==> config.mk <==
export PLATFORM = asap7
export DESIGN_NAME = serial_adder_ctrl
export DESIGN_NICKNAME = d
export VERILOG_FILES = /design/src/rtl/serial_adder_pkg.sv /design/src/rtl/serial_adder_ctrl.sv
export SDC_FILE = /design/constraint.sdc
export NUM_CORES = 1
export LEC_CHECK = 0
export BUFFER_PORTS_ARGS = -buffer_cell BUFx2_ASAP7_75t_R
export CORE_UTILIZATION = 45
export CORNER = TC
export CTS_BUF_LIST = BUFx4_ASAP7_75t_R BUFx8_ASAP7_75t_R BUFx16f_ASAP7_75t_R
export CTS_CLUSTER_DIAMETER = 20
export DETAILED_ROUTE_END_ITERATION = 10
export PLACE_DENSITY_LB_ADDON = 0.08
export SLEW_MARGIN = 20
export SYNTH_ARGS = -nofsm -noshare
export SYNTH_HDL_FRONTEND = slang
export SYNTH_SLANG_ARGS = --single-unit
export TNS_END_PERCENT = 100
==> constraint.sdc <==
# times in ps, capacitances in fF
create_clock -name clk -period 240 [get_ports clk]
set_input_delay 48 -clock clk [delete_from_list [all_inputs] [get_ports clk]]
set_output_delay 48 -clock clk [all_outputs]
set_load 2 [all_outputs]
==> src/rtl/serial_adder_pkg.sv <==
// Shared types and constants for the serial adder sequencer.
package serial_adder_pkg;

    typedef enum logic [1:0] {
        IDLE = 2'd0,
        RUN  = 2'd1,
        DONE = 2'd2
    } state_t;

    // Bits consumed per cycle by the adder slice.
    localparam int SLICE_W = 2;

    // Number of slice steps needed for an operand of the given width.
    function automatic int steps(input int width);
        return width / SLICE_W;
    endfunction

endpackage

==> src/rtl/serial_adder_ctrl.sv <==
// Sequencer that adds two WIDTH-bit operands two bits per cycle through an
// external adder_2bit slice, LSB pair first, with the slice carry fed back.
module serial_adder_ctrl
    import serial_adder_pkg::*;
#(
    parameter int WIDTH = 8
) (
    input  logic             clk,
    input  logic             rst_n,
    input  logic             in_valid,
    output logic             in_ready,
    input  logic [WIDTH-1:0] in_a,
    input  logic [WIDTH-1:0] in_b,
    input  logic             in_cin,
    output logic [1:0]       slice_a,
    output logic [1:0]       slice_b,
    output logic             slice_cin,
    input  logic [1:0]       slice_sum,
    input  logic             slice_cout,
    output logic             out_valid,
    input  logic             out_ready,
    output logic [WIDTH-1:0] out_sum,
    output logic             out_cout
);

    localparam int STEPS = steps(WIDTH);
    localparam int CNT_W = (STEPS > 1) ? $clog2(STEPS) : 1;
    localparam logic [CNT_W-1:0] LAST_STEP = CNT_W'(STEPS - 1);

    generate
        if (WIDTH < 2 || (WIDTH % 2) != 0) begin : g_width_check
            $error("serial_adder_ctrl: WIDTH must be even and >= 2");
        end
    endgenerate

    state_t           state_q, state_d;
    logic [WIDTH-1:0] a_q, a_d;
    logic [WIDTH-1:0] b_q, b_d;
    logic             carry_q, carry_d;
    logic [CNT_W-1:0] step_q, step_d;
    logic [WIDTH-1:0] acc_q, acc_d;
    logic [WIDTH-1:0] sum_q, sum_d;
    logic             cout_q, cout_d;

    assign out_sum  = sum_q;
    assign out_cout = cout_q;

    // Next-state, datapath updates and handshake/slice outputs.
    always_comb begin
        state_d   = state_q;
        a_d       = a_q;
        b_d       = b_q;
        carry_d   = carry_q;
        step_d    = step_q;
        acc_d     = acc_q;
        sum_d     = sum_q;
        cout_d    = cout_q;
        slice_a   = '0;
        slice_b   = '0;
        slice_cin = 1'b0;
        in_ready  = (state_q == IDLE);
        out_valid = (state_q == DONE);

        case (state_q)
            IDLE: begin
                if (in_valid) begin
                    a_d     = in_a;
                    b_d     = in_b;
                    carry_d = in_cin;
                    step_d  = '0;
                    state_d = RUN;
                end
            end
            RUN: begin
                // Operands shift right so the current pair always sits in bits [1:0];
                // slice results are only sampled here, keeping X off the state when idle.
                slice_a   = a_q[1:0];
                slice_b   = b_q[1:0];
                slice_cin = carry_q;
                a_d       = a_q >> SLICE_W;
                b_d       = b_q >> SLICE_W;
                carry_d   = slice_cout;
                acc_d[SLICE_W*int'(step_q) +: SLICE_W] = slice_sum;
                step_d    = step_q + CNT_W'(1);
                if (step_q == LAST_STEP) begin
                    sum_d   = acc_d;
                    cout_d  = slice_cout;
                    step_d  = '0;
                    state_d = DONE;
                end
            end
            DONE: begin
                if (out_ready) begin
                    state_d = IDLE;
                end
            end
            default: state_d = IDLE;
        endcase
    end

    // State and datapath registers with synchronous active-low reset.
    always_ff @(posedge clk) begin
        if (!rst_n) begin
            state_q <= IDLE;
            a_q     <= '0;
            b_q     <= '0;
            carry_q <= 1'b0;
            step_q  <= '0;
            acc_q   <= '0;
            sum_q   <= '0;
            cout_q  <= 1'b0;
        end else begin
            state_q <= state_d;
            a_q     <= a_d;
            b_q     <= b_d;
            carry_q <= carry_d;
            step_q  <= step_d;
            acc_q   <= acc_d;
            sum_q   <= sum_d;
            cout_q  <= cout_d;
        end
    end

endmodule

Word level (Yosys, flattened, before mapping). Cells that the tools add are included. Widths: inputs -> output; s select.

Reduce and logical (&&, ||, !) cells: 5. Mux-type cells: 17. $mul: 0. Equality and inequality tests: 6. $add $sub $neg: 2. Shift operators: 2. Bitwise logic cells: 0. Div/mod/pow operators: 0. $lt $le $gt $ge: 0.

Operator list (count): $neg 3->33 (1); $shift 2x33->8 const A (1); $shiftx 2x33->8 (1); $pmux 8 s2 (2); $mux 8 (2); $mux 2 (7); $bwmux 8 (1); $pmux 2 s3 (1); $eq 2x2->1 const B (2); $ne 2x2->1 const B (2); $pmux 2 s2 (1); $reduce_and 2->1 (2); $reduce_and 3->1 (1); $add 2x1->2 const B (1); $eq 2x1->1 const B (1); $logic_not 2->1 (1); $mux 1 (2); $ne 2x1->1 const B (1); $pmux 1 s2 (1); $reduce_bool 2->1 (1).

Memories kept: 0. Register bits: 38. Latch bits: 0. Memory bits (read-only): 0. Logic and storage cells: 40. Memory bits (writable): 0.

Longest topological paths before layout. Gate-level depths: netlist of run 1.

Word-level depth: 3. Mapped depth: 6.

Worst setup path before layout of run 1. No wires, ideal clock.

Path kind: flip-flop to output port. Start: reg state_q[0]. End: out slice_a[0]. Buffers on the path: 2. Required time: 192.0 ps. Stages on the path, launching flop included: 6. Data arrival time: 171.3 ps. Slack: 20.7 ps. Cell sequence: DFFHQNx1 -> INVx4 -> NAND2x2 -> BUFx6f -> BUFx6f -> NOR2x1.

Cells in the longest elaborated chain, start to end: 2.

Ends and longest elaborated chain: start, declared (RTL line serial_adder_ctrl.sv:36) `state_t state_q, state_d;`; start signal, assigned (RTL line serial_adder_ctrl.sv:113) `state_q <= state_d;`; $eq 2x1->1 (RTL line serial_adder_ctrl.sv:64) `case (state_q)`; $mux 2 (RTL line serial_adder_ctrl.sv:64); end, declared (RTL line serial_adder_ctrl.sv:15) `output logic [1:0] slice_a,`.

Every way passes these cells.

Final worst setup path of run 1.
Start: reg state_q[1]. End: out slice_cin.

Cells in the longest elaborated chain, start to end: 2.

Ends and longest elaborated chain: $eq 2x1->1 (RTL line serial_adder_ctrl.sv:64); $mux 1 (RTL line serial_adder_ctrl.sv:64); end, declared (RTL line serial_adder_ctrl.sv:17) `output logic slice_cin,`.

Every way passes these cells.

==> out/results.ini, run 1 <==
[grt]
grtUsagem3_pct = 11.55
grt_max_degree = 24
grt_pass1_vias = 1728
grt_pass1_wl_um = 731
use_m2_pct = 14.35
grt.busiest_layer = M2
track_usage_pct = 6.518
gr-total-overflow = 0
grtUsagem4_pct = 3.214

[sta]
slew_viol_final = 0
fmax_mhz = 3903
fin_tns_setup_ps = -88.58
finalCritPeriodShare_pct = 106.7
slew_headroom_pct = 58.96
final.min_clock_period_ps = 256.2
worst_pin_slew_ps = 131.3
whs_ps = 20.72
setup_violations = 7
rsz0062_at_grt = yes
setup_ws_ps = -16.19
hold_viol = 0
skew_ps = 2.987

[place]
hpwlAfterDp_um = 319.5
gp_congestion = 0.5227
io_buffer_count = 39
dp_slack_ps = 20.59

[yosys]
synth_top_area_share_pct = 42.70
avgSynthCellArea_um2 = 0.1421
synth_compound_area_share_pct = 30.72
synthAdderAreaFrac_pct = 0
yosys_warnings = 1
synth_nets = 197
ys_ff_latch = 36
synth-simple-area-share_pct = 17.38
synth_largest_area_cell = DFFHQNx1
synth_xor_area_share_pct = 0
synth.area.top_cells = DFFHQNx1 43%, AOI221x1 9.1%, NAND2x1 7.8%
syn-cell-area_um2 = 24.58
synthCells = 173
synth_comb_area_leader = compound AO/OA/AOI/OAI gates
ys_types = 23
yosysSeqAreaShare_pct = 42.70

[job]
cap_violations = 0

[floorplanning]
core-area_um2 = 53.54
io_pins = 40
die-area_um2 = 88.17
start_util_pct = 45.92
die_y_um = 9.390
die_w_um = 9.390
rows = 27

[routing]
firstDrtPassIters = 3
wirelength_um = 436
vias = 1702
wl_per_cell_um = 1.557
ant_nets = 0
drc = 0
first_iter_violations = 75
post_drt_via_cell_ratio = 6.079

[pwr]
p_sw_mw = 0.09672
seqPwrFrac_pct = 50.8
ir_worst_vdd_v = 0.003778
p_int_mw = 0.2895
p_per_area_mw_per_mm2 = 12530
power_frac_comb_pct = 17.3
power_mw = 0.3862
clock_power_share_pct = 31.9
total_leakage_power_nw = 27.95
p_sw_share_pct = 25.04

[outcome]
violations = negative setup slack
status = finished with violations

[cts]
cts_tree = done
clock-sinks = 36
path_clk_slew_ps = 22
h-tree-depth = 2
cts-buffers-inserted = 5
clock_latency_ps = 55
clk_root_buffer_cell = BUFx4
cts_buffer_depth = 2

[worst_setup_path]
r2r-end = b_q[3]
r2r_slack_ps = 7
reg2reg_depth = 8
crit_type = reg -> out
startpoint_type = register
path_max_fanout = 6
crit_required_ps = 192
critPathArrivalTime_ps = 208
rr_startpoint = state_q[0]
cp-end-kind = output port

[hold_path]
min-delay-start = in_b[1]
hold_depth = 3
hold_end = b_q[1]
hold_path_class = in -> reg

[layout]
drive_gt1_share_pct = 51.33
regArea_um2 = 10.51
antenna_cells = 0
multi_input_area_um2 = 11.96
nNetsFinal = 249
fin_util_pct = 57.60
fillers = 282
area_delta_synth_final_pct = 25.44

==> stage by stage <==
stage               area, um^2  instances
floorplan                24.58        173
global placement         28.68        263
detailed placement       28.68        263
CTS                      30.62        280
global route             30.84        280
finish                   30.84        280
==> cells in the final DEF, fill, tap and decap left out <==
cell type,n
DFFHQNx1,35
BUFx2,34
NAND2x1,22
INVx1,17
BUFx3,17
OA21x2,16
OA211x2,16
AOI221x1,11
AND2x2,8
NOR2x1,7
OAI21x1,7
BUFx4,7
BUFx6f,5
AO32x1,4
OR2x2,3
NOR2x2,2
AND3x1,2
AO21x1,2
INVx4,1
NAND2x2,1
OA222x2,1
AND3x2,1
OR4x1,1
OR3x1,1
AOI211x1,1
BUFx8,1
BUFx12f,1
BUFx4f,1
DFFHQNx2,1
==> synthesized netlist by cell type, drive strengths merged <==
master  instances
AND2            8
AND3            3
AO21            2
AO32            4
AOI211          1
AOI221         11
BUF            13
DFFHQN         36
INV            18
NAND2          23
NOR2            9
OA21           16
OA211          16
OA222           1
OAI21           7
OR2             3
OR3             1
OR4             1
==> cell families (layout without fill, tap and decap cells) <==
family,after synthesis,in the layout
buffers and inverters,31,84
AND/OR/NAND/NOR,48,48
flip-flops,36,36
AO/OA/AOI/OAI,58,58
==> final cells by class <==
class	count	area share, %
Clock buffer	8	2.884
Tap cell	54	5.106
Inverter	18	2.695
Timing Repair Buffer	58	16.45
Multi-Input combinational cell	106	38.77
Sequential cell	36	34.09
==> worst max-delay path by stage <==
| stage | startpoint | depth (start not counted) | endpoint | slack (ps) |
|---|---|---|---|---|
| floorplan | state_q[0] | 5 | slice_a[0] | 21 |
| global placement | state_q[1] | 4 | out_sum[1] | 21 |
| detailed placement | state_q[1] | 4 | slice_a[1] | 21 |
| CTS | state_q[1] | 4 | slice_cin | -18 |
| global route | state_q[1] | 4 | slice_b[1] | -24 |
| finish | state_q[1] | 4 | slice_cin | -16 |
==> state kept, by name, indices dropped and copies added (netlist names) <==
signal	count
a_q	8
b_q	8
out_sum	8
acc_q	6
state_q	2
step_q	2
carry_q	1
out_cout	1
==> power by group through the flow <==
stage | Sequential, mW | Combinational (mW) | Clock [mW]
after detailed placement | 0.203 | 0.0608 | 0
after floorplan | 0.203 | 0.0465 | 0
after global routing | 0.197 | 0.0702 | 0.130
after CTS | 0.196 | 0.0663 | 0.124
final | 0.196 | 0.0669 | 0.123
after global placement | 0.203 | 0.0600 | 0
==> worst max-delay path: stages, from the launching register on <==
cell and delay, ps:
DFFHQNx2 73, NAND2x2 23, BUFx6f 23, NOR2x1 10
BUFx3 22
==> routing by layer <==
metal / vias to the layer above / wire length, um / share of wire [%]
M1: 705 / - / -
M2: 899 / 185 / 42
M3: 72 / 188 / 43
M4: 26 / 36 / 8.3
M5: 0 / 26 / 6.0
M6: 0 / 0 / 0
M7: - / 0 / 0
==> repair_timing <==
item                       4_1_cts  5_1_grt
pin swaps                        1        1
gates resized for setup          8        5
setup endpoints to repair        7       10
setup buffers                    9        0
hold buffers                     0        0
(Power assumes the default switching activity.)
==> inputs of run 2 (changes only) <==
Settings changed: SKIP_CTS_REPAIR_TIMING from default to 1.
==> out/results.ini, run 2 (synthesis results as in run 1) <==
[floorplanning]
rows = 27
die_y_um = 9.390
start_util_pct = 45.92
core-area_um2 = 53.54
die_w_um = 9.390
io_pins = 40
die-area_um2 = 88.17

[hold_path]
hold_path_class = in -> reg
min-delay-start = in_b[1]

[worst_setup_path]
crit_required_ps = 192
path_max_fanout = 8
cp-startpoint = state_q[1]
startpoint_type = register
cp-end-kind = output port
crit_type = reg -> out
critPathArrivalTime_ps = 219
rr_startpoint = state_q[0]

[routing]
wl_m2_um = 183
wl_per_cell_um = 1.556
wl_m4_um = 36
drc = 0
wirelength_um = 448
wl_m3_um = 201
post_drt_via_cell_ratio = 5.990
firstDrtPassIters = 3
first_iter_violations = 50
ant_nets = 0
vias = 1725

[place]
gp_congestion = 0.5227
post_dp_cell_area_um2 = 28.68
place_inst = 263
hpwlAfterDp_um = 319.5
io_buffer_count = 39
dp_slack_ps = 20.59

[sta]
slew_viol_final = 0
whs_ps = 20.35
finalCritPeriodShare_pct = 111.4
hold_viol = 0
skew_ps = 2.892
fmax_mhz = 3739
final.min_clock_period_ps = 267.5
worst_pin_slew_ps = 133.5
setup_violations = 7
rsz0062_at_grt = yes
setup_ws_ps = -27.45
slew_headroom_pct = 58.27

[pwr]
p_per_area_mw_per_mm2 = 12390
power_mw = 0.3900
ir_worst_vdd_v = 0.003828
total_leakage_power_nw = 28.78

[cts]
clock_latency_ps = 55
cts_buffer_depth = 2
cts-buffers-inserted = 5
cts_tree = done
h-tree-depth = 2
clk_root_buffer_cell = BUFx4
path_clk_slew_ps = 21
clock-sinks = 36

[layout]
antenna_cells = 0
instances_no_fill = 288
drive_gt1_share_pct = 52.56
final_area_um2 = 31.49
area_delta_synth_final_pct = 28.11
layout_common_cells = 35 x DFFHQNx1, 34 x BUFx2, 26 x BUFx3
final_common_cell = DFFHQNx1
nNetsFinal = 257

[grt]
gr-total-overflow = 0
grt_pass1_wl_um = 710
track_usage_pct = 6.304
grt_max_degree = 24
grt_pass1_vias = 1691

[outcome]
violations = negative setup slack
status = finished with violations

[job]
cap_violations = 0

[run 2: cell types whose count changed in the layout (fill, tap and decap cells not counted)]
cell and delta:
BUFx4f -1, AND3x1 +1, AND3x2 -1, BUFx3 +9
[run 2: cell type report]
cell class | instances | area [um^2]
Fill cell | 300 | 22.05
Multi-Input combinational cell | 106 | 11.94
Sequential cell | 36 | 10.51
Timing Repair Buffer | 66 | 5.745
Tap cell | 54 | 1.575
Clock buffer | 8 | 0.8894
Inverter | 18 | 0.8311
[run 2: path summary, 6_finish.rpt]
kind	to	slack [ps]	cells after the start
hold reg to reg	b_q[2]	61	1
hold / removal	b_q[1]	20	3
setup reg to reg	a_q[3]	3	8
setup / recovery	slice_b[1]	-27	4
[run 2: power by group]
group | leakage, nW | switching, mW | internal (mW)
Combinational | 19.6 | 0.0331 | 0.0377
Clock | 1.07 | 0.0570 | 0.0661
Sequential | 8.09 | 0.00747 | 0.189
[run 2: critical path, cell delays in order (launching register included)]
cell and delay (ps):
DFFHQNx2 78, NAND2x2 27, BUFx6f 25, NOR2x1 11, BUFx3 21
[run 2: per-layer routing]
layer	track usage, %	share of wire, %	vias up
M3	11.12	45	81
M6	0	0	0
M1	-	-	721
M5	3.067	5.8	0
M2	13.88	41	897
M7	0	0	-
M4	3.074	8.0	26
[run 2: through the flow]
stage,setup TNS (ps),utilization [%]
after floorplan,0,-
after global placement,0,53.57
after detailed placement,0,53.57
after CTS,-243.7,55.23
after global routing,-198.5,58.82
final,-148.9,58.82
==> inputs of run 3 (changes only) <==
Settings changed: CORE_ASPECT_RATIO from default to 1.4, GPL_ROUTABILITY_DRIVEN from default to 0.
==> out/results.ini, run 3 (synthesis results as in run 1) <==
[outcome]
status = finished with violations
violations = negative setup slack

[routing]
ant_nets = 0
drc = 0
first_iter_violations = 12
wl_per_cell_um = 1.585
wirelength_um = 474
firstDrtPassIters = 2
vias = 1713
post_drt_via_cell_ratio = 5.729

[sta]
rsz0062_at_grt = yes
setup_ws_ps = -22.70
hold_viol = 0
setup_violations = 7
worst_pin_slew_ps = 133.7
fmax_mhz = 3807
skew_ps = 2.891
slew_headroom_pct = 58.23
finalCritPeriodShare_pct = 109.5
final.min_clock_period_ps = 262.7
slew_viol_final = 0
fin_tns_setup_ps = -132.6

[worst_setup_path]
crit_required_ps = 192
critical-path-top-delay-family = flip-flops
crit_type = reg -> out
path_max_fanout = 6
cp-end-kind = output port
startpoint_type = register
critPathArrivalTime_ps = 215
cp_slowest_stage_delay_ps = 76
r2r_slack_ps = 4
path_buf_inv = 2
path_cells = NAND2x2, BUFx12f, NOR2x1, BUFx3
crit_slowest_cell = DFFHQNx2

[job]
cap_violations = 0

[cts]
clock-sinks = 36
clock_latency_ps = 55
h-tree-depth = 2
clk_root_buffer_cell = BUFx4
path_clk_slew_ps = 21
cts-buffers-inserted = 5
cts_buffer_depth = 2
cts_tree = done

[floorplanning]
start_util_pct = 45.82
die_y_um = 10.74
io_pins = 40
die_w_um = 8.246
die-area_um2 = 88.60
core-area_um2 = 53.65
rows = 32

[pwr]
total_leakage_power_nw = 28.47
p_per_area_mw_per_mm2 = 12260
ir_worst_vdd_v = 0.002594

[place]
hpwlAfterDp_um = 343.9
io_buffer_count = 39
dp_slack_ps = 22.59

[grt]
grt_max_degree = 24
track_usage_pct = 6.683
grt_pass1_wl_um = 750
grt_pass1_vias = 1736
gr-total-overflow = 0

[layout]
final_common_cell = DFFHQNx1
antenna_cells = 0
nNetsFinal = 258
fillers = 304
drive_gt1_share_pct = 52.34
layout_common_cells = 35 x DFFHQNx1, 33 x BUFx2, 31 x BUFx3
area_delta_synth_final_pct = 28.47

[hold_path]
hold_path_class = in -> reg

## run 3: cell types whose count changed in the layout (fill, tap and decap cells not counted)
cell    before  now
BUFx3       26   31
BUFx6f       5    1
INVx1       17   16
BUFx4        7    8
NOR2x1       7    9
NOR2x2       2    0
BUFx2       34   33
INVx3        0    1
## run 3: worst register-to-register path, stage by stage (launching register included)
cell and delay [ps]:
DFFHQNx2 76, NAND2x2 28, BUFx3 23, BUFx4 29, BUFx3 21, BUFx3 18
NAND2x1 9, AOI221x1 16
## run 3: worst paths after layout
kind / to / cells past startpoint / startpoint
worst max register to register: a_q[0] / 7 / state_q[1]
worst min register to register: a_q[3] / 1 / a_q[3]
worst max-delay path: slice_a[1] / 4 / state_q[1]
worst min-delay path: a_q[3] / 3 / in_a[3]
## run 3: layer usage
layer	GRT usage [%]	wire length (um)	vias up
M7	0	0	-
M1	-	-	723
M3	14.36	243	70
M5	3.020	23	0
M2	12.66	175	892
M6	0	0	0
M4	2.500	32	28
## run 3: per-stage QoR
stage / hold WS, ps / util, % / power (mW) / instance area, um^2 / cells
2_1_floorplan: 58.06 / - / 0.2494 / 24.58 / 173
3_3_place_gp: 60.76 / 53.99 / 0.2628 / 28.97 / 275
3_5_place_dp: 61.34 / 53.99 / 0.2638 / 28.97 / 275
4_1_cts: 22.10 / 55.65 / 0.3813 / 29.86 / 283
5_1_grt: 21.40 / 58.86 / 0.3975 / 31.58 / 299
6_report: 21.87 / 58.86 / 0.3873 / 31.58 / 299
## run 3: area by class of cell
type	instances	area [um^2]	share of cell area, %
inverters	18	0.8602	2.724
multi-input cells	106	11.82	37.44
flip-flops and latches	36	10.51	33.29
repair buffers	67	5.628	17.82
well taps	64	1.866	5.910
clock buffers	8	0.8894	2.816
## run 3: where the power goes
group          leakage (nW)  total [mW]  switching, mW  internal, mW
Combinational          19.3      0.0693         0.0329        0.0364
Clock                  1.07       0.122         0.0556        0.0661
Sequential             8.09       0.196        0.00753         0.189
